This run uses the IHP SG13G2 PDK with a modified .lib file. The gates' delay, capacitance and power values were changed, so the results differ from those of the original IHP SG13G2. The other PDK files (.lef, .gds, wire RC) are unchanged.

[src/rtl/fetch_unit.sv]
// Instruction fetch stage: issues imem reads, buffers returned words with their PCs
// in a small circular queue, and hands them downstream over valid/ready; redirect flushes.
module fetch_unit #(
  parameter int         DEPTH    = 4,
  parameter logic [7:0] PC_RESET = 8'h00
) (
  input  logic                     clk,
  input  logic                     rst_n,
  output logic                     imem_req,
  output logic [7:0]               imem_addr,
  input  logic [7:0]               imem_data,
  output logic [7:0]               instr,
  output logic [7:0]               instr_pc,
  output logic                     instr_valid,
  input  logic                     instr_ready,
  input  logic                     redirect,
  input  logic [7:0]               redirect_pc,
  output logic [$clog2(DEPTH):0]   queue_count
);
  localparam int PW = $clog2(DEPTH);
  localparam int CW = PW + 1;
  localparam logic [CW:0] DEPTH_W = (CW+1)'(DEPTH);

  typedef struct packed {
    logic [7:0] instr;
    logic [7:0] pc;
  } entry_t;

  entry_t          queue_q [DEPTH];
  entry_t          queue_d [DEPTH];
  logic [7:0]      fetch_pc_q, fetch_pc_d;
  logic [7:0]      inflight_pc_q, inflight_pc_d;
  logic            inflight_q, inflight_d;
  logic            kill_q, kill_d;
  logic [PW-1:0]   rd_ptr_q, rd_ptr_d;
  logic [PW-1:0]   wr_ptr_q, wr_ptr_d;
  logic [CW-1:0]   count_q, count_d;
  logic [CW:0]     occ;
  logic            push, pop;

  // Outstanding request reserves a slot, so a capture can never overflow the queue.
  assign occ       = {1'b0, count_q} + {{CW{1'b0}}, inflight_q};
  assign imem_req  = rst_n & ~redirect & (occ < DEPTH_W);
  assign imem_addr = fetch_pc_q;

  assign instr_valid = (count_q != '0);
  assign instr       = instr_valid ? queue_q[rd_ptr_q].instr : 8'h00;
  assign instr_pc    = instr_valid ? queue_q[rd_ptr_q].pc    : 8'h00;
  assign queue_count = count_q;

  assign push = inflight_q & ~kill_q;
  assign pop  = instr_valid & instr_ready;

  always_comb begin
    fetch_pc_d    = fetch_pc_q;
    inflight_d    = 1'b0;
    inflight_pc_d = inflight_pc_q;
    kill_d        = 1'b0;
    rd_ptr_d      = rd_ptr_q;
    wr_ptr_d      = wr_ptr_q;
    count_d       = count_q;
    queue_d       = queue_q;
    if (redirect) begin
      // Redirect wins over any same-cycle push/pop; the response to a request
      // still outstanding at this edge is marked for discard.
      fetch_pc_d = redirect_pc;
      rd_ptr_d   = '0;
      wr_ptr_d   = '0;
      count_d    = '0;
      kill_d     = inflight_q;
    end else begin
      if (imem_req) begin
        fetch_pc_d    = fetch_pc_q + 8'd1;
        inflight_d    = 1'b1;
        inflight_pc_d = fetch_pc_q;
      end
      if (push) begin
        queue_d[wr_ptr_q] = '{instr: imem_data, pc: inflight_pc_q};
        wr_ptr_d          = wr_ptr_q + PW'(1);
      end
      if (pop) rd_ptr_d = rd_ptr_q + PW'(1);
      case ({push, pop})
        2'b10:   count_d = count_q + CW'(1);
        2'b01:   count_d = count_q - CW'(1);
        default: count_d = count_q;
      endcase
    end
  end

  always_ff @(posedge clk or negedge rst_n) begin
    if (!rst_n) begin
      fetch_pc_q    <= PC_RESET;
      inflight_q    <= 1'b0;
      inflight_pc_q <= 8'h00;
      kill_q        <= 1'b0;
      rd_ptr_q      <= '0;
      wr_ptr_q      <= '0;
      count_q       <= '0;
      for (int i = 0; i < DEPTH; i++) queue_q[i] <= '0;
    end else begin
      fetch_pc_q    <= fetch_pc_d;
      inflight_q    <= inflight_d;
      inflight_pc_q <= inflight_pc_d;
      kill_q        <= kill_d;
      rd_ptr_q      <= rd_ptr_d;
      wr_ptr_q      <= wr_ptr_d;
      count_q       <= count_d;
      queue_q       <= queue_d;
    end
  end

endmodule

[config.mk]
export PLATFORM = ihp-sg13g2
export DESIGN_NAME = fetch_unit
export DESIGN_NICKNAME = d
export VERILOG_FILES = /design/src/rtl/fetch_unit.sv
export SDC_FILE = /design/constraint.sdc
export NUM_CORES = 1
export LEC_CHECK = 0
export ABC_AREA = 1
export BUFFER_PORTS_ARGS = -buffer_cell sg13g2_buf_2
export CORE_ASPECT_RATIO = 0.6
export CORE_MARGIN = 20
export CORE_UTILIZATION = 54
export DETAILED_ROUTE_END_ITERATION = 8
export LIB_FILES = /design/modified/sg13g2_stdcell_typ_1p20V_25C.lib
export PLACE_DENSITY = 0.83
export SLEW_MARGIN = 10
export SYNTH_ARGS = -nofsm -noshare
export SYNTH_HDL_FRONTEND = slang
export SYNTH_SLANG_ARGS = --single-unit
[constraint.sdc]
create_clock -name clk -period 1 [get_ports clk]
set_clock_uncertainty 0.05 [all_clocks]
set_input_delay 0.2 -clock clk [delete_from_list [all_inputs] [get_ports clk]]
set_output_delay 0.2 -clock clk [all_outputs]
set_load 0.02 [all_outputs]
[ihp-sg13g2_excerpts/config.mk]
# From ihp-sg13g2/config.mk (excerpt)
# A value set with ?= is a default, which the design's own settings replace.
export DONT_USE_CELLS += \
sg13g2_lgcp_1 \
sg13g2_sighold \
sg13g2_slgcp_1 \
sg13g2_dfrbp_2
export IO_PLACER_V ?= Metal2
export IO_PLACER_H ?= Metal3
export MIN_ROUTING_LAYER    ?= Metal2
export MAX_ROUTING_LAYER    ?= Metal5
[ihp-sg13g2_excerpts/tech.lef]
# From ihp-sg13g2/lef/sg13g2_tech.lef (excerpt)
LAYER Metal2
  TYPE ROUTING ;
  DIRECTION VERTICAL ;
  PITCH 0.48 ;
  WIDTH 0.20 ;
END Metal2
LAYER Metal3
  TYPE ROUTING ;
  DIRECTION HORIZONTAL ;
  PITCH 0.42 ;
  WIDTH 0.20 ;
END Metal3
LAYER Metal4
  TYPE ROUTING ;
  DIRECTION VERTICAL ;
  PITCH 0.48 ;
  WIDTH 0.20 ;
END Metal4
LAYER Metal5
  TYPE ROUTING ;
  DIRECTION HORIZONTAL ;
  PITCH 0.42 ;
  WIDTH 0.20 ;
END Metal5
# From ihp-sg13g2/lef/sg13g2_stdcell.lef (excerpt)
SITE CoreSite
  CLASS CORE ;
  SIZE 0.48 BY 3.78 ;
END CoreSite
[ihp-sg13g2_excerpts/setRC.tcl]
# From ihp-sg13g2/setRC.tcl (excerpt)
# kohm/um and pF/um, for estimates until the routed wires are extracted.
set_layer_rc -layer Metal2 -resistance 2.53519E-03 -capacitance 1.69121E-04
set_layer_rc -layer Metal3 -resistance 1.54329E-03 -capacitance 1.82832E-04
set_layer_rc -layer Metal4 -resistance 6.31424E-04 -capacitance 1.66454E-04
set_layer_rc -layer Metal5 -resistance 6.84051E-04 -capacitance 8.57431E-05
set_wire_rc -signal -resistance 2.07259E-03 -capacitance 1.73072E-04
set_wire_rc -clock -resistance 2.48603E-03 -capacitance 1.44812E-04
[ihp-sg13g2_excerpts/modified/cells.lib]
/* modified .lib: these are not the original PDK's values */
/* Excerpt of the modified library that the flow read. Cells: for some kinds of gate, the type with
   the most instances after synthesis (run 1). Some cells of the worst setup path after synthesis
   (run 1) are included. Some of that path's arcs have their delay table, with only the index points
   near the path's slews and loads. Further tables are examples, with their first few index points
   only. Other cells, attributes and tables are omitted. */
/* /design/modified/sg13g2_stdcell_typ_1p20V_25C.lib (modified) */
library (sg13g2_stdcell_typ_1p20V_25C) {
  delay_model : table_lookup;
  capacitive_load_unit (1,pf);
  leakage_power_unit : "1pW";
  time_unit : "1ns";
  voltage_unit : "1V";
  nom_voltage : 1.2;
  power_lut_template (POWER_7x7ds1) {
    variable_1 : input_transition_time;
    variable_2 : total_output_net_capacitance;
  }
  lu_table_template (TIMING_DELAY_7x7ds1) {
    variable_1 : input_net_transition;
    variable_2 : total_output_net_capacitance;
  }
  power_lut_template (passive_POWER_7x1ds1) {
    variable_1 : input_transition_time;
  }
  cell (sg13g2_a21oi_1) {
    area : 9.072;
    cell_leakage_power : 143.096;
    pin (Y) {
      direction : "output";
      function : "!((A1*A2)+B1)";
      max_capacitance : 0.3;
      timing () {
        related_pin : "A1";
        timing_sense : negative_unate;
        timing_type : combinational;
        cell_rise (TIMING_DELAY_7x7ds1) {
          index_1 ("0.0186, 0.0966");
          index_2 ("0.001, 0.0234, 0.039");
          values ( \
            "0.0675507, 0.257332, 0.38698", \
            "0.104613, 0.304073, 0.434331" \
          );
        }
      }
    }
    pin (A1) {
      direction : "input";
      capacitance : 0.00250155;
    }
    pin (A2) {
      direction : "input";
      capacitance : 0.00253108;
    }
    pin (B1) {
      direction : "input";
      capacitance : 0.00238898;
    }
  }
  cell (sg13g2_buf_2) {
    area : 9.072;
    pin (X) {
      direction : "output";
      function : "A";
      max_capacitance : 0.6;
      timing () {
        related_pin : "A";
        timing_sense : positive_unate;
        timing_type : combinational;
        cell_fall (TIMING_DELAY_7x7ds1) {
          index_1 ("0.0186, 0.0966");
          index_2 ("0.001, 0.0468, 0.078");
          values ( \
            "0.0769201, 0.154436, 0.19871", \
            "0.122634, 0.201788, 0.246169" \
          );
        }
      }
    }
    pin (A) {
      direction : "input";
      capacitance : 0.00201683;
    }
  }
  cell (sg13g2_buf_8) {
    area : 23.5872;
    cell_leakage_power : 713.471;
    pin (X) {
      direction : "output";
      function : "A";
      max_capacitance : 2.4;
      timing () {
        related_pin : "A";
        timing_sense : positive_unate;
        timing_type : combinational;
        cell_fall (TIMING_DELAY_7x7ds1) {
          index_1 ("0.0186, 0.0966, 0.174");
          index_2 ("0.001, 0.1872, 0.312");
          values ( \
            "0.0794314, 0.162016, 0.207021", \
            "0.126249, 0.210358, 0.255439", \
            "0.157421, 0.244256, 0.289355" \
          );
        }
      }
    }
    pin (A) {
      direction : "input";
      capacitance : 0.00659565;
    }
  }
  cell (sg13g2_dfrbpq_1) {
    area : 48.9888;
    cell_leakage_power : 648.355;
    pin (Q) {
      direction : "output";
      function : "IQ";
      max_capacitance : 0.3;
      timing () {
        related_pin : "CLK";
        timing_sense : non_unate;
        timing_type : rising_edge;
        cell_fall (TIMING_DELAY_7x7ds1) {
          index_1 ("0.0186, 0.0966, 0.174");
          index_2 ("0.0234, 0.039");
          values ( \
            "0.173568, 0.202297", \
            "0.204888, 0.23373", \
            "0.225849, 0.25466" \
          );
        }
      }
    }
    pin (CLK) {
      direction : "input";
      capacitance : 0.00249271;
      internal_power () {
        rise_power (passive_POWER_7x1ds1) {
          index_1 ("0.0186, 0.0966");
          values ( \
            "0.0107154, 0.0103407" \
          );
        }
      }
    }
    pin (D) {
      direction : "input";
      capacitance : 0.00127766;
    }
    pin (RESET_B) {
      direction : "input";
      capacitance : 0.00457799;
    }
    ff (IQ,IQN) {
      clear : "RESET_B'";
      clocked_on : "CLK";
      next_state : "D";
    }
  }
  cell (sg13g2_inv_1) {
    area : 5.4432;
    cell_leakage_power : 47.8824;
    pin (Y) {
      direction : "output";
      function : "!(A)";
      max_capacitance : 0.3;
      timing () {
        related_pin : "A";
        timing_sense : negative_unate;
        timing_type : combinational;
        cell_fall (TIMING_DELAY_7x7ds1) {
          index_1 ("0.0186, 0.0966");
          index_2 ("0.001, 0.0234");
          values ( \
            "0.0184919, 0.0670978", \
            "0.0369063, 0.109601" \
          );
        }
      }
    }
    pin (A) {
      direction : "input";
      capacitance : 0.00212191;
    }
  }
  cell (sg13g2_nand2_1) {
    area : 7.2576;
    cell_leakage_power : 90.9951;
    pin (Y) {
      direction : "output";
      function : "!(A*B)";
      max_capacitance : 0.3;
      internal_power () {
        related_pin : "B";
        rise_power (POWER_7x7ds1) {
          index_1 ("0.0186, 0.0966, 0.174");
          index_2 ("0.001, 0.0234, 0.039");
          values ( \
            "0.00161125, 0.00173311, 0.00171273", \
            "0.00148524, 0.00162067, 0.00162496", \
            "0.00158133, 0.00156973, 0.00160038" \
          );
        }
      }
    }
    pin (A) {
      direction : "input";
      capacitance : 0.00265506;
    }
    pin (B) {
      direction : "input";
      capacitance : 0.00273987;
    }
  }
  cell (sg13g2_nand3_1) {
    area : 9.072;
    pin (Y) {
      direction : "output";
      function : "!(A*B*C)";
      max_capacitance : 0.3;
      timing () {
        related_pin : "B";
        timing_sense : negative_unate;
        timing_type : combinational;
        cell_fall (TIMING_DELAY_7x7ds1) {
          index_1 ("0.0186, 0.0966");
          index_2 ("0.001, 0.0234");
          values ( \
            "0.0495828, 0.175438", \
            "0.0737498, 0.20745" \
          );
        }
      }
    }
    pin (A) {
      direction : "input";
      capacitance : 0.00264939;
    }
    pin (B) {
      direction : "input";
      capacitance : 0.00276873;
    }
    pin (C) {
      direction : "input";
      capacitance : 0.00274084;
    }
  }
  cell (sg13g2_nor2_1) {
    area : 7.2576;
    cell_leakage_power : 58.0465;
    pin (Y) {
      direction : "output";
      function : "!(A+B)";
      max_capacitance : 0.3;
      timing () {
        related_pin : "A";
        timing_sense : negative_unate;
        timing_type : combinational;
        cell_rise (TIMING_DELAY_7x7ds1) {
          index_1 ("0.0186, 0.0966");
          index_2 ("0.001, 0.0234");
          values ( \
            "0.0528544, 0.217875", \
            "0.0826694, 0.25709" \
          );
        }
      }
    }
    pin (A) {
      direction : "input";
      capacitance : 0.00343597;
    }
    pin (B) {
      direction : "input";
      capacitance : 0.00329854;
    }
  }
  cell (sg13g2_o21ai_1) {
    area : 9.072;
    cell_leakage_power : 101.312;
    pin (Y) {
      direction : "output";
      function : "!((A1+A2)*B1)";
      max_capacitance : 0.3;
      timing () {
        related_pin : "A1";
        timing_sense : negative_unate;
        timing_type : combinational;
        cell_rise (TIMING_DELAY_7x7ds1) {
          index_1 ("0.0186, 0.0966, 0.174");
          index_2 ("0.001, 0.0234");
          values ( \
            "0.0715204, 0.239281", \
            "0.102023, 0.273954", \
            "0.121856, 0.303629" \
          );
        }
      }
      internal_power () {
        related_pin : "B1";
        rise_power (POWER_7x7ds1) {
          index_1 ("0.0186, 0.0966, 0.174");
          index_2 ("0.001, 0.0234, 0.039");
          values ( \
            "0.0009839, 0.00128227, 0.00127784", \
            "0.000894797, 0.00114514, 0.00116778", \
            "0.000980941, 0.0010611, 0.00114032" \
          );
        }
      }
    }
    pin (A1) {
      direction : "input";
      capacitance : 0.00289953;
    }
    pin (A2) {
      direction : "input";
      capacitance : 0.00287292;
    }
    pin (B1) {
      direction : "input";
      capacitance : 0.00276028;
    }
  }
  cell (sg13g2_xnor2_1) {
    area : 14.5152;
    cell_leakage_power : 155.814;
    pin (Y) {
      direction : "output";
      function : "!(A^B)";
      max_capacitance : 0.3;
      timing () {
        related_pin : "A";
        timing_sense : non_unate;
        timing_type : combinational;
        cell_rise (TIMING_DELAY_7x7ds1) {
          index_1 ("0.0186, 0.0966, 0.174");
          index_2 ("0.001, 0.0234");
          values ( \
            "0.0495005, 0.169638", \
            "0.0745634, 0.198911", \
            "0.090133, 0.224194" \
          );
        }
      }
    }
    pin (A) {
      direction : "input";
      capacitance : 0.00550935;
    }
    pin (B) {
      direction : "input";
      capacitance : 0.00498654;
    }
  }
}
(results with the modified .lib)
; ---- Cells and area after synthesis (run 1), for the excerpt's cell types
[synth_cell_usage]
columns = cell_type, count, total_area_um2
row1 = nand2_1, 138, 1001.5
row2 = o21ai_1, 131, 1188.4
row3 = dfrbpq_1, 89, 4360.0
row4 = inv_1, 69, 375.6
row5 = nand3_1, 26, 235.9
row6 = nor2_1, 17, 123.4
row7 = buf_8, 13, 306.6
row8 = buf_2, 8, 72.6
row9 = a21oi_1, 2, 18.1
row10 = xnor2_1, 1, 14.5
row11 = other types (10), 43, 567.9
row12 = all cells, 537, 8264.6

; ---- Cell delays on the worst setup path before layout (run 1)
; No wires, ideal clock.
[synth_launch]
path_type = register to output
launch_clock_arrival_ns = 0.0000
[synth_arcs]
columns = cell_type, arc, edge_in_out, input_transition_ns, fanout, load_pF, cell_delay_ns
row1 = dfrbpq_1, CLK->Q, rise->fall, 0.0000, 4, 0.0274, 0.1734
row2 = inv_1, A->Y, fall->rise, 0.0752, 3, 0.0087, 0.0580
row3 = nand3_1, B->Y, rise->fall, 0.0495, 3, 0.0117, 0.1209
row4 = buf_8, A->X, fall->fall, 0.1123, 10, 0.0256, 0.1438
row5 = buf_2, A->X, fall->fall, 0.0358, 10, 0.0437, 0.1596
row6 = nand2_1, B->Y, fall->rise, 0.0978, 1, 0.0022, 0.0527
row7 = inv_1, A->Y, rise->fall, 0.0360, 1, 0.0200, 0.0684
[synth_capture]
arrival_time_ns = 0.7768
required_ns = 0.7500
slack_ns = -0.0268

(results with the modified .lib)
==> results of run 1 <==
## per-layer routing
metal	up-vias	GRT usage [%]	part of all wire [%]
Metal5	-	0	0.43
Metal2	2304	25.3	49
Metal4	11	0.442	11
Metal1	2140	-	-
Metal3	399	14.8	40
## final cells by class
class	count	area, um2
Clock buffer	24	851
Fill cell	431	2410
Inverter	76	484
Multi-Input combinational cell	340	2900
Sequential cell	89	4370
Timing Repair Buffer	189	3430
## metrics by stage
stage	setup slack (ps)	cells	util [%]	power, mW
5_1_grt	-628	718	83.3	13.9
3_5_place_dp	-246	665	61.8	8.82
4_1_cts	-462	709	76.1	12.6
2_1_floorplan	14.3	537	-	7.82
6_report	-532	718	83.3	13.4
3_3_place_gp	-172	665	61.8	8.65
## cell usage after synthesis (all sizes together)
master and number:
xor2 1, nor2 17, nand4 4, o21ai 131, xnor2 1, buf 32, nand3b 1, nand2b 17
a21oi 2, nand3 26, nand2 140, inv 76, dfrbpq 89
## logic make-up after synthesis
family                 share of synthesized area (%)
flip-flops                                      52.8
buffers and inverters                           13.0
AO/OA/AOI/OAI                                   14.6
AND/OR/NAND/NOR                                 19.3
XOR/XNOR                                       0.351
## worst max-delay path, cell delays in order (launching register included)
cell      delay [ps]
dfrbpq_2         230
buf_2            170
o21ai_1           80
inv_1             50
o21ai_1           70
o21ai_1           70
nand2_1           80
inv_1             40
buf_2            120
## flip-flops by register name, indices dropped and copies added, names as in the netlist
register / count
wr_ptr_q: 2
queue_count: 3
rd_ptr_q: 2
inflight_pc_q: 8
kill_q: 1
inflight_q: 1
imem_addr: 8
queue_q: 64
## power breakdown
part	switching (mW)	internal [mW]
Sequential	0.443	5.91
Combinational	2.27	1.93
Clock	1.05	1.77
## worst paths after layout
path	startpoint	to	slack, ps
setup / recovery	rd_ptr_q[0]	instr[3]	-530
hold / removal	redirect_pc[3]	imem_addr[3]	20
setup reg to reg	queue_count[1]	imem_addr[7]	-330
hold reg to reg	queue_q[62]	queue_q[62]	200
max in group asynchronous	rst_n	queue_q[49]	220
min in group asynchronous	rst_n	queue_q[14]	310
## placed cells by master, fill, tap and decap left out, types with 4 or more instances in the layout
| cell | n |
|---|---|
| nor2_1 | 17 |
| dlygate4sd3_1 | 4 |
| inv_2 | 17 |
| buf_8 | 58 |
| nand3_1 | 26 |
| nand2b_1 | 16 |
| buf_2 | 49 |
| inv_4 | 5 |
| buf_1 | 51 |
| buf_4 | 9 |
| dfrbpq_1 | 83 |
| inv_1 | 53 |
| buf_16 | 42 |
| nand4_1 | 4 |
| nand2_1 | 119 |
| dfrbpq_2 | 6 |
| o21ai_1 | 131 |
| nand2_2 | 21 |
## what timing repair did
| action | 4_1_cts | 5_1_grt |
|---|---|---|
| cloned | 0 | 0 |
| setup endpoints to repair | 82 | 108 |
| hold buffers | 3 | 1 |
| hold endpoints to repair | 3 | 1 |
| gates resized for setup | 122 | 110 |
| pin swaps | 23 | 28 |
| setup buffers | 17 | 13 |
==> reports/qor.csv, run 1 <==
stage,metric,value,unit
clock_network,CTS root buf,buf_8,
clock_network,CTS Sinks,89,
synth,top post-synthesis cells by area,"dfrbpq_1 53%, o21ai_1 14%, nand2_1 12%",
global_routing,first-pass GRT wire length,29600,um
drt,Metal4 wire length,2500,um
timing,max-fanout violation count,1,
die,Initial Util,57.2,%
die,tap cells,0,
clock_network,CTS buffer count,17,
drt,wire length on Metal2,11300,um
drt,DR iter-0 viols,513,
die,total core area,14500,um2
cells_and_area,Synth-to-Final Area Change,45.7,%
clock_network,worst-skew pair later-pin latency,350,ps
synth,Yosys reg bits,89,
pwr,Pwr Density,1110,nW/um2
timing,"Slew Viols, Final",0,
die,row cnt,24,
timing,final period utilization,153,%
drt,post-route ant nets,0,
outcome,status,finished with violations,
place,placer congestion estimate,0.498,
timing,endpoints failing setup,105,
drt,Total Wirelength,23300,um
pwr,maximum vdd drop,33.3,mV
critical_path,kind of critical path,reg -> out,
flow_run,maxcap violations,0,
clock_network,worst-case clock buffer depth,2,
critical_path,Worst EP required,750,ps
outcome,failing checks,"max-fanout violations, negative setup slack",
timing,post-route setup TNS,-17960,ps
timing,hold violation count in the final report,0,
timing,WHS,18.1,ps
timing,Final min period,1530,ps
synth,Mean Syn Cell Area,15.4,um2
cells_and_area,# nets final,733,
synth,Syn. warnings,1,
die,Die W,200,um
timing,worst-margin pin slew,272,ps
synth,top cell type by total area after synthesis,dfrbpq_1,
drt,DR DRC count,0,
cells_and_area,# diodes,0,
global_routing,initial antenna violation count,0,
die,die height,136,um
critical_path,startpoint types,register,
synth,Synth top area share,52.8,%
drt,drt wl/cell,32.4,um
pwr,static leakage,327,nW
cells_and_area,layout cell share with drive strength beyond 1,29.1,%
synth,synthesized instance count,537,
global_routing,total gr overflow,0,
place,DP HPWL,13400,um
synth,sequential-to-total area share from yosys stat,52.8,%
place,port bufs,48,
critical_path,CP endpoint kind,output port,
drt,routed wire length on Metal3,9360,um
clock_network,CTS tree,done,
timing,fmax,653,MHz
timing,worst setup margin,-532,ps
min_path,Hold/Removal Path Class,in -> reg,
synth,cell area after synthesis,8260,um2
drt,DR pass1 iterations,5,
global_routing,GRT Util Overall,9.79,%
cells_and_area,Final Instance Area,12000,um2
timing,RSZ-0062 raised after global routing,yes,
die,die area,27100,um2
synth,Mapped Nets,557,
synth,distinct cell type count of the synthesized netlist,20,
die,Ports,49,
critical_path,CP Max Fanout,8,
clock_network,CTS H-Tree Depth,4,
critical_path,critical path arrival,1280,ps
global_routing,vias in the first global route,4258,
drt,DR vias/cell,6.76,
timing,Worst slew margin,89.2,%
drt,routed via count,4854,
clock_network,Clock transition at path regs,40,ps
min_path,WHS Path Cells,3,
place,DP Area,8940,um2
critical_path,FF-to-FF path depth,9,
global_routing,largest net degree at the start of global routing,17,
No activity file was read; power rests on OpenSTA's default activity.
==> run 2, diff against run 1 <==
Settings changed: ABC_AREA 1 to default, PLACE_DENSITY 0.83 to 0.84.
(results with the modified .lib)
==> run 2 against run 1 <==
  * The run still ends with max-fanout violations, negative setup slack unresolved
  * Count of clock-buffer cells in the layout grew 8
  * Utilization shrank 3.4 points
  * Synthesized cell count shrank 43%
  * Register-to-register slack gained 100 ps
  * Critical endpoint is now instr_pc[6]
  * Largest cell class unchanged
  * Largest power group unchanged
==> reports/qor.csv, run 2 <==
stage,metric,value,unit,change
outcome,status,finished with violations,,
outcome,failing checks,"max-fanout violations, negative setup slack",,
pwr,total power draw,10.1,mW,-25%
place,DP Area,8500,um2,-4.9%
timing,"Slew Viols, Final",0,,unchanged
min_path,Hold/Removal Path Class,in -> reg,,
drt,wire length on Metal2,7880,um,-30%
cells_and_area,most frequent cells in the layout,"80 x dfrbpq_1, 52 x buf_1, 52 x buf_2",,
timing,worst-margin pin slew,302,ps,+29.7 ps
synth,sequential-to-total area share from yosys stat,57.6,%,+4.8 points
clock_network,Clock transition at path regs,40,ps,about the same
clock_network,CTS Sinks,89,,unchanged
global_routing,initial antenna violation count,0,,unchanged
die,tap cells,0,,unchanged
cells_and_area,# nets final,475,,-35%
synth,distinct cell type count of the synthesized netlist,30,,+50%
cells_and_area,layout cell share with drive strength beyond 1,40.4,%,+11 points
place,port bufs,48,,unchanged
clock_network,CTS tree,done,,
synth,Mapped Nets,325,,-42%
synth,Syn. warnings,1,,unchanged
clock_network,worst-case clock buffer depth,2,,unchanged
global_routing,largest net degree at the start of global routing,17,,unchanged
cells_and_area,Storage cell area,4380,um2,+0.12%
global_routing,total gr overflow,0,,unchanged
critical_path,CP Max Fanout,7,,-1
synth,Post-synth top flop,dfrbpq_1,,
timing,WHS,54.8,ps,+36.7 ps
timing,hold violation count in the final report,0,,unchanged
place,DP HPWL,10400,um,-22%
clock_network,CTS buffer count,17,,unchanged
drt,post-route ant nets,0,,unchanged
flow_run,maxcap violations,0,,unchanged
synth,Yosys reg bits,89,,unchanged
place,placed insts,419,,-37%
timing,endpoints failing setup,99,,-5.7%
place,placer congestion estimate,0.505,,+1.4%
die,die height,132,um,-3.0%
timing,RSZ-0062 raised after global routing,yes,,
global_routing,first-pass GRT wire length,22800,um,-23%
drt,routed wire length on Metal3,7200,um,-23%
cells_and_area,Synth-to-Final Area Change,40.1,%,
drt,DR vias/cell,6.37,,-5.8%
synth,top post-synthesis cells by area,"dfrbpq_1 58%, mux2_1 12%, mux4_1 8.1%",,
drt,DR iter-0 viols,146,,-72%
timing,post-route setup TNS,-22240,ps,-4280 ps
drt,Total Wirelength,15400,um,-34%
clock_network,CTS H-Tree Depth,4,,unchanged
drt,DR pass1 iterations,4,,-1
critical_path,startpoint types,register,,
timing,final period utilization,154,%,+1.3 points
die,die area,25400,um2,-6.4%
pwr,static leakage,319,nW,-2.5%
synth,Mean Syn Cell Area,24.8,um2,+61%
synth,Synth top area share,57.6,%,+4.8 points
drt,drt wl/cell,32.8,um,+1.3%
synth,synthesized instance count,305,,-43%
cells_and_area,final cell count without fillers,468,,-35%
critical_path,critical path arrival,1290,ps,about the same
synth,list of most frequent post-synthesis cells,"89 x dfrbpq_1, 51 x mux2_1, 18 x mux2_2, 18 x nor2b_1, 16 x mux4_1",,
global_routing,vias in the first global route,3121,,-27%
pwr,Pwr Density,949,nW/um2,-15%
cells_and_area,# diodes,0,,unchanged
drt,Metal4 wire length,283,um,-89%
timing,Final min period,1540,ps,+12.7 ps
cells_and_area,fin util,79.9,%,-3.4 points
cells_and_area,Final Instance Area,10600,um2,-12%
critical_path,Worst EP required,750,ps,about the same
timing,worst setup margin,-544,ps,-12.7 ps
die,Initial Util,57.0,%,-0.12 points
cells_and_area,Largest Register,queue_q,,
cells_and_area,multi-input logic area,2990,um2,+2.9%
synth,top cell type by total area after synthesis,dfrbpq_1,,
cells_and_area,max FFs per register,64,,unchanged
timing,max-fanout violation count,1,,unchanged
synth,cell area after synthesis,7570,um2,-8.4%
cells_and_area,"most common cell after layout, fill and taps aside",dfrbpq_1,,
timing,fmax,648,MHz,-0.82%
drt,DR DRC count,0,,unchanged
die,row cnt,23,,-4.2%
cells_and_area,# fillers,430,,-0.23%
critical_path,kind of critical path,reg -> out,,
clock_network,CTS root buf,buf_8,,
die,Ports,49,,unchanged
die,total core area,13300,um2,-8.2%
pwr,maximum vdd drop,8.58,mV,-74%
timing,Worst slew margin,88.0,%,-1.2 points
global_routing,GRT Util Overall,8.03,%,-1.8 points
critical_path,CP endpoint kind,output port,,
synth,most frequent cell after synthesis,dfrbpq_1,,
place,Setup WS pre-CTS,-348,ps,-102 ps
clock_network,worst-skew pair later-pin latency,340,ps,about the same
drt,routed via count,2981,,-39%
die,Die W,193,um,-3.4%
## run 2: changes by cell type in the layout (fill, tap and decap cells not counted), sizes merged, moves of 6 or more
| cell | previous run | this run |
|---|---|---|
| o21ai | 131 | 12 |
| a22oi | 0 | 6 |
| a21oi | 2 | 8 |
| mux4 | 0 | 16 |
| nand2b | 17 | 3 |
| nand2 | 140 | 12 |
| nand3 | 26 | 9 |
| buf | 209 | 181 |
| nor2b | 0 | 18 |
| inv | 76 | 9 |
| mux2 | 0 | 69 |
## run 2: power by group
part | switching [mW] | total, mW | internal, mW
clock network | 1.04 | 2.87 | 1.83
registers | 0.309 | 5.76 | 5.45
logic | 0.594 | 1.44 | 0.842
## run 2: final timing paths
check                            startpoint  cells past startpoint  slack (ps)          endpoint
setup / recovery                rd_ptr_q[0]                      4        -540       instr_pc[6]
hold / removal               redirect_pc[1]                      3          50      imem_addr[1]
setup reg to reg             queue_count[2]                     10        -230      imem_addr[5]
hold reg to reg            inflight_pc_q[6]                      2         260  inflight_pc_q[6]
max in group asynchronous             rst_n                      4         220       queue_q[36]
min in group asynchronous             rst_n                      3         350       queue_q[30]
## run 2: repair_timing
action,CTS,global route
endpoints found under the hold margin,3,0
setup endpoints to repair,105,109
setup buffers,11,8
pin swaps,4,9
resized for setup,83,31
hold buffers,3,0
cloned,0,0
## run 2: area by class of cell
class | count | area share, %
Clock buffer | 32 | 8.57
Timing Repair Buffer | 152 | 21.4
Multi-Input combinational cell | 186 | 28.2
Sequential cell | 89 | 41.3
Inverter | 9 | 0.616
## run 2: worst max-delay path: stages, from the launching register on
cell and delay [ps]:
dfrbpq_2 240, buf_8 150, mux4_1 300, nor2b_2 130, buf_8 120
## run 2: routing by layer
layer	track usage, %	part of all wire (%)	vias to the layer above
Metal5	0	0	-
Metal4	0.193	1.8	0
Metal3	14.2	47	53
Metal2	18.1	51	1430
Metal1	-	-	1498
## run 2: logic make-up after synthesis
family          Yosys count  synth area share, %
simple gates             68                 8.58
xor+xnor                  7                 1.34
mux                      85                 25.0
compound gates           26                 3.26
buf+inv                  30                 4.19
flops                    89                 57.6
==> run 3, diff against run 2 <==
Settings changed: ABC_AREA from default to 1, CTS_BUF_LIST from default to sg13g2_buf_4 sg13g2_buf_8, PLACE_DENSITY 0.84 to 0.83.
(results with the modified .lib)
==> run 3 against run 2 <==
  * The run still ends with max-fanout violations, negative setup slack unresolved
  * Combinational power rose to 2.5 times the previous value
  * Fmax rose by 8.6%
  * Worst hold slack worse by 11 ps
  * Sequential power increased by 9.2%
  * Largest cell class unchanged
==> reports/qor.csv, run 3 (synthesized netlist as in run 1, its figures left out) <==
stage,metric,value,unit,change
drt,drt wl/cell,27.8,um,-15%
timing,worst setup margin,-421,ps,+123 ps
place,DP Area,8940,um2,+5.1%
critical_path,CP max stage cell,dfrbpq_2,,
critical_path,Slowest Stage Delay on Critical Path,240,ps,-60 ps
critical_path,CP endpoint kind,output port,,
drt,Metal4 wire length,1280,um,+350%
outcome,status,finished with violations,,
cells_and_area,most frequent cells in the layout,"131 x o21ai_1, 130 x nand2_1, 83 x dfrbpq_1",,
min_path,Hold/Removal Path Class,in -> reg,,
place,port bufs,48,,unchanged
pwr,combinational share of power,31.0,%,+17 points
pwr,sw power,3.24,mW,+67%
timing,hold violation count in the final report,0,,unchanged
critical_path,crit path cell chain,buf_8 > buf_1 > nor2_1 > o21ai_1 > nand2_1 > inv_1 > buf_2,,
clock_network,CTS tree,done,,
place,DP HPWL,13400,um,+28%
cells_and_area,layout cell share with drive strength beyond 1,26.4,%,-14 points
global_routing,GRT Util Overall,9.25,%,+1.2 points
critical_path,critical path arrival,1170,ps,-120 ps
flow_run,maxcap violations,0,,unchanged
cells_and_area,final cell count without fillers,709,,+51%
drt,DR pass1 iterations,4,,unchanged
pwr,internal power,8.52,mW,+4.9%
timing,final period utilization,142,%,-12 points
clock_network,CTS buffer count,17,,unchanged
place,placer congestion estimate,0.498,,-1.4%
cells_and_area,"most common cell after layout, fill and taps aside",o21ai_1,,
drt,DR vias/cell,6.38,,+0.15%
critical_path,kind of critical path,reg -> out,,
cells_and_area,# diodes,0,,unchanged
die,die area,27100,um2,+6.8%
die,tap cells,0,,unchanged
drt,wire length on Metal2,10200,um,+29%
place,placed insts,665,,+59%
drt,routed wire length on Metal3,8230,um,+14%
critical_path,Worst EP required,750,ps,about the same
pwr,Pwr Density,1060,nW/um2,+12%
timing,Worst slew margin,89.6,%,+1.7 points
clock_network,worst-skew pair later-pin latency,270,ps,-70 ps
clock_network,worst-case clock buffer depth,2,,unchanged
drt,DR DRC count,0,,unchanged
pwr,total power draw,11.8,mW,+17%
timing,fmax,704,MHz,+8.6%
drt,DR iter-0 viols,304,,+110%
timing,Final min period,1420,ps,-123 ps
global_routing,largest net degree at the start of global routing,17,,unchanged
die,die height,136,um,+3.1%
cells_and_area,# nets final,724,,+52%
pwr,Clock power frac,15.6,%,-13 points
drt,Total Wirelength,19700,um,+28%
cells_and_area,Largest Register,queue_q,,
critical_path,startpoint types,register,,
cells_and_area,max FFs per register,64,,unchanged
timing,"Slew Viols, Final",0,,unchanged
die,row cnt,24,,+4.3%
global_routing,total gr overflow,0,,unchanged
die,Ports,49,,unchanged
timing,endpoints failing setup,58,,-41%
critical_path,Buf/Inv on CP,4,,+2
die,total core area,14500,um2,+8.9%
clock_network,Clock transition at path regs,40,ps,about the same
clock_network,hold buffers post-CTS,0,,-3
drt,routed via count,4523,,+52%
pwr,maximum vdd drop,26.4,mV,+210%
global_routing,vias in the first global route,4189,,+34%
timing,worst-margin pin slew,260,ps,-41.4 ps
pwr,part of the power in registers,53.5,%,-3.7 points
pwr,static leakage,357,nW,+12%
timing,RSZ-0062 raised after global routing,yes,,
drt,post-route ant nets,0,,unchanged
timing,max-fanout violation count,1,,unchanged
clock_network,CTS Sinks,89,,unchanged
cells_and_area,Synth-to-Final Area Change,33.7,%,
outcome,failing checks,"max-fanout violations, negative setup slack",,
global_routing,initial antenna violation count,0,,unchanged
global_routing,first-pass GRT wire length,28300,um,+24%
pwr,switching share of power,27.6,%,+8.3 points
die,Die W,200,um,+3.6%
cells_and_area,Final Instance Area,11000,um2,+4.2%
critical_path,"delay-heaviest family, CP",buffers and inverters,,
clock_network,CTS H-Tree Depth,4,,unchanged
critical_path,CP Max Fanout,8,,+1
die,Initial Util,57.2,%,+0.12 points
clock_network,CTS root buf,buf_8,,
[run 3: area by class of cell]
| type | instances | area (um2) |
|---|---|---|
| Timing Repair Buffer | 180 | 2840 |
| Fill cell | 537 | 3410 |
| Inverter | 76 | 475 |
| Sequential cell | 89 | 4370 |
| Clock buffer | 24 | 503 |
| Multi-Input combinational cell | 340 | 2860 |
[run 3: repair_timing]
item / in CTS / in global routing
pin swaps: 15 / 31
setup buffers: 12 / 8
resized for setup: 84 / 95
setup endpoints to repair: 76 / 98
[run 3: final timing paths]
kind	cells after the start	from	endpoint	slack, ps
max reg2reg	7	kill_q	queue_q[59]	-70
min reg2reg	2	inflight_q	kill_q	190
max in group asynchronous	4	rst_n	queue_q[49]	170
max	7	rd_ptr_q[0]	instr_pc[0]	-420
min	3	redirect_pc[4]	imem_addr[4]	40
min in group asynchronous	2	rst_n	queue_q[62]	380
[run 3: per-stage QoR]
step	util [%]	setup WS [ps]	setup TNS [ps]	hold slack, ps
floorplan	-	14.3	0	172
global placement	61.8	-172	-9160	175
detailed placement	61.8	-246	-15470	179
CTS	70.4	-400	-6210	25.4
global route	76.4	-508	-13290	31.6
finish	76.4	-421	-7160	43.7
[run 3: tightest hold or removal path: stages]
cell and delay (ps):
buf_2 70, nand2_1 30, nand2_1 40
[run 3: per-layer routing]
layer	part of all wire [%]	GRT usage, %	up-vias
Metal5	0.18	0	-
Metal1	-	-	2135
Metal4	6.5	0.136	2
Metal2	52	23.6	2154
Metal3	42	14.5	232
[run 3: power groups by stage]
stage	logic (mW)	registers [mW]	clock network (mW)
2_1_floorplan	1.61	6.21	0
3_3_place_gp	2.41	6.25	0
3_5_place_dp	2.54	6.28	0
4_1_cts	3.36	6.25	1.85
5_1_grt	3.96	6.35	1.98
6_report	3.64	6.29	1.83
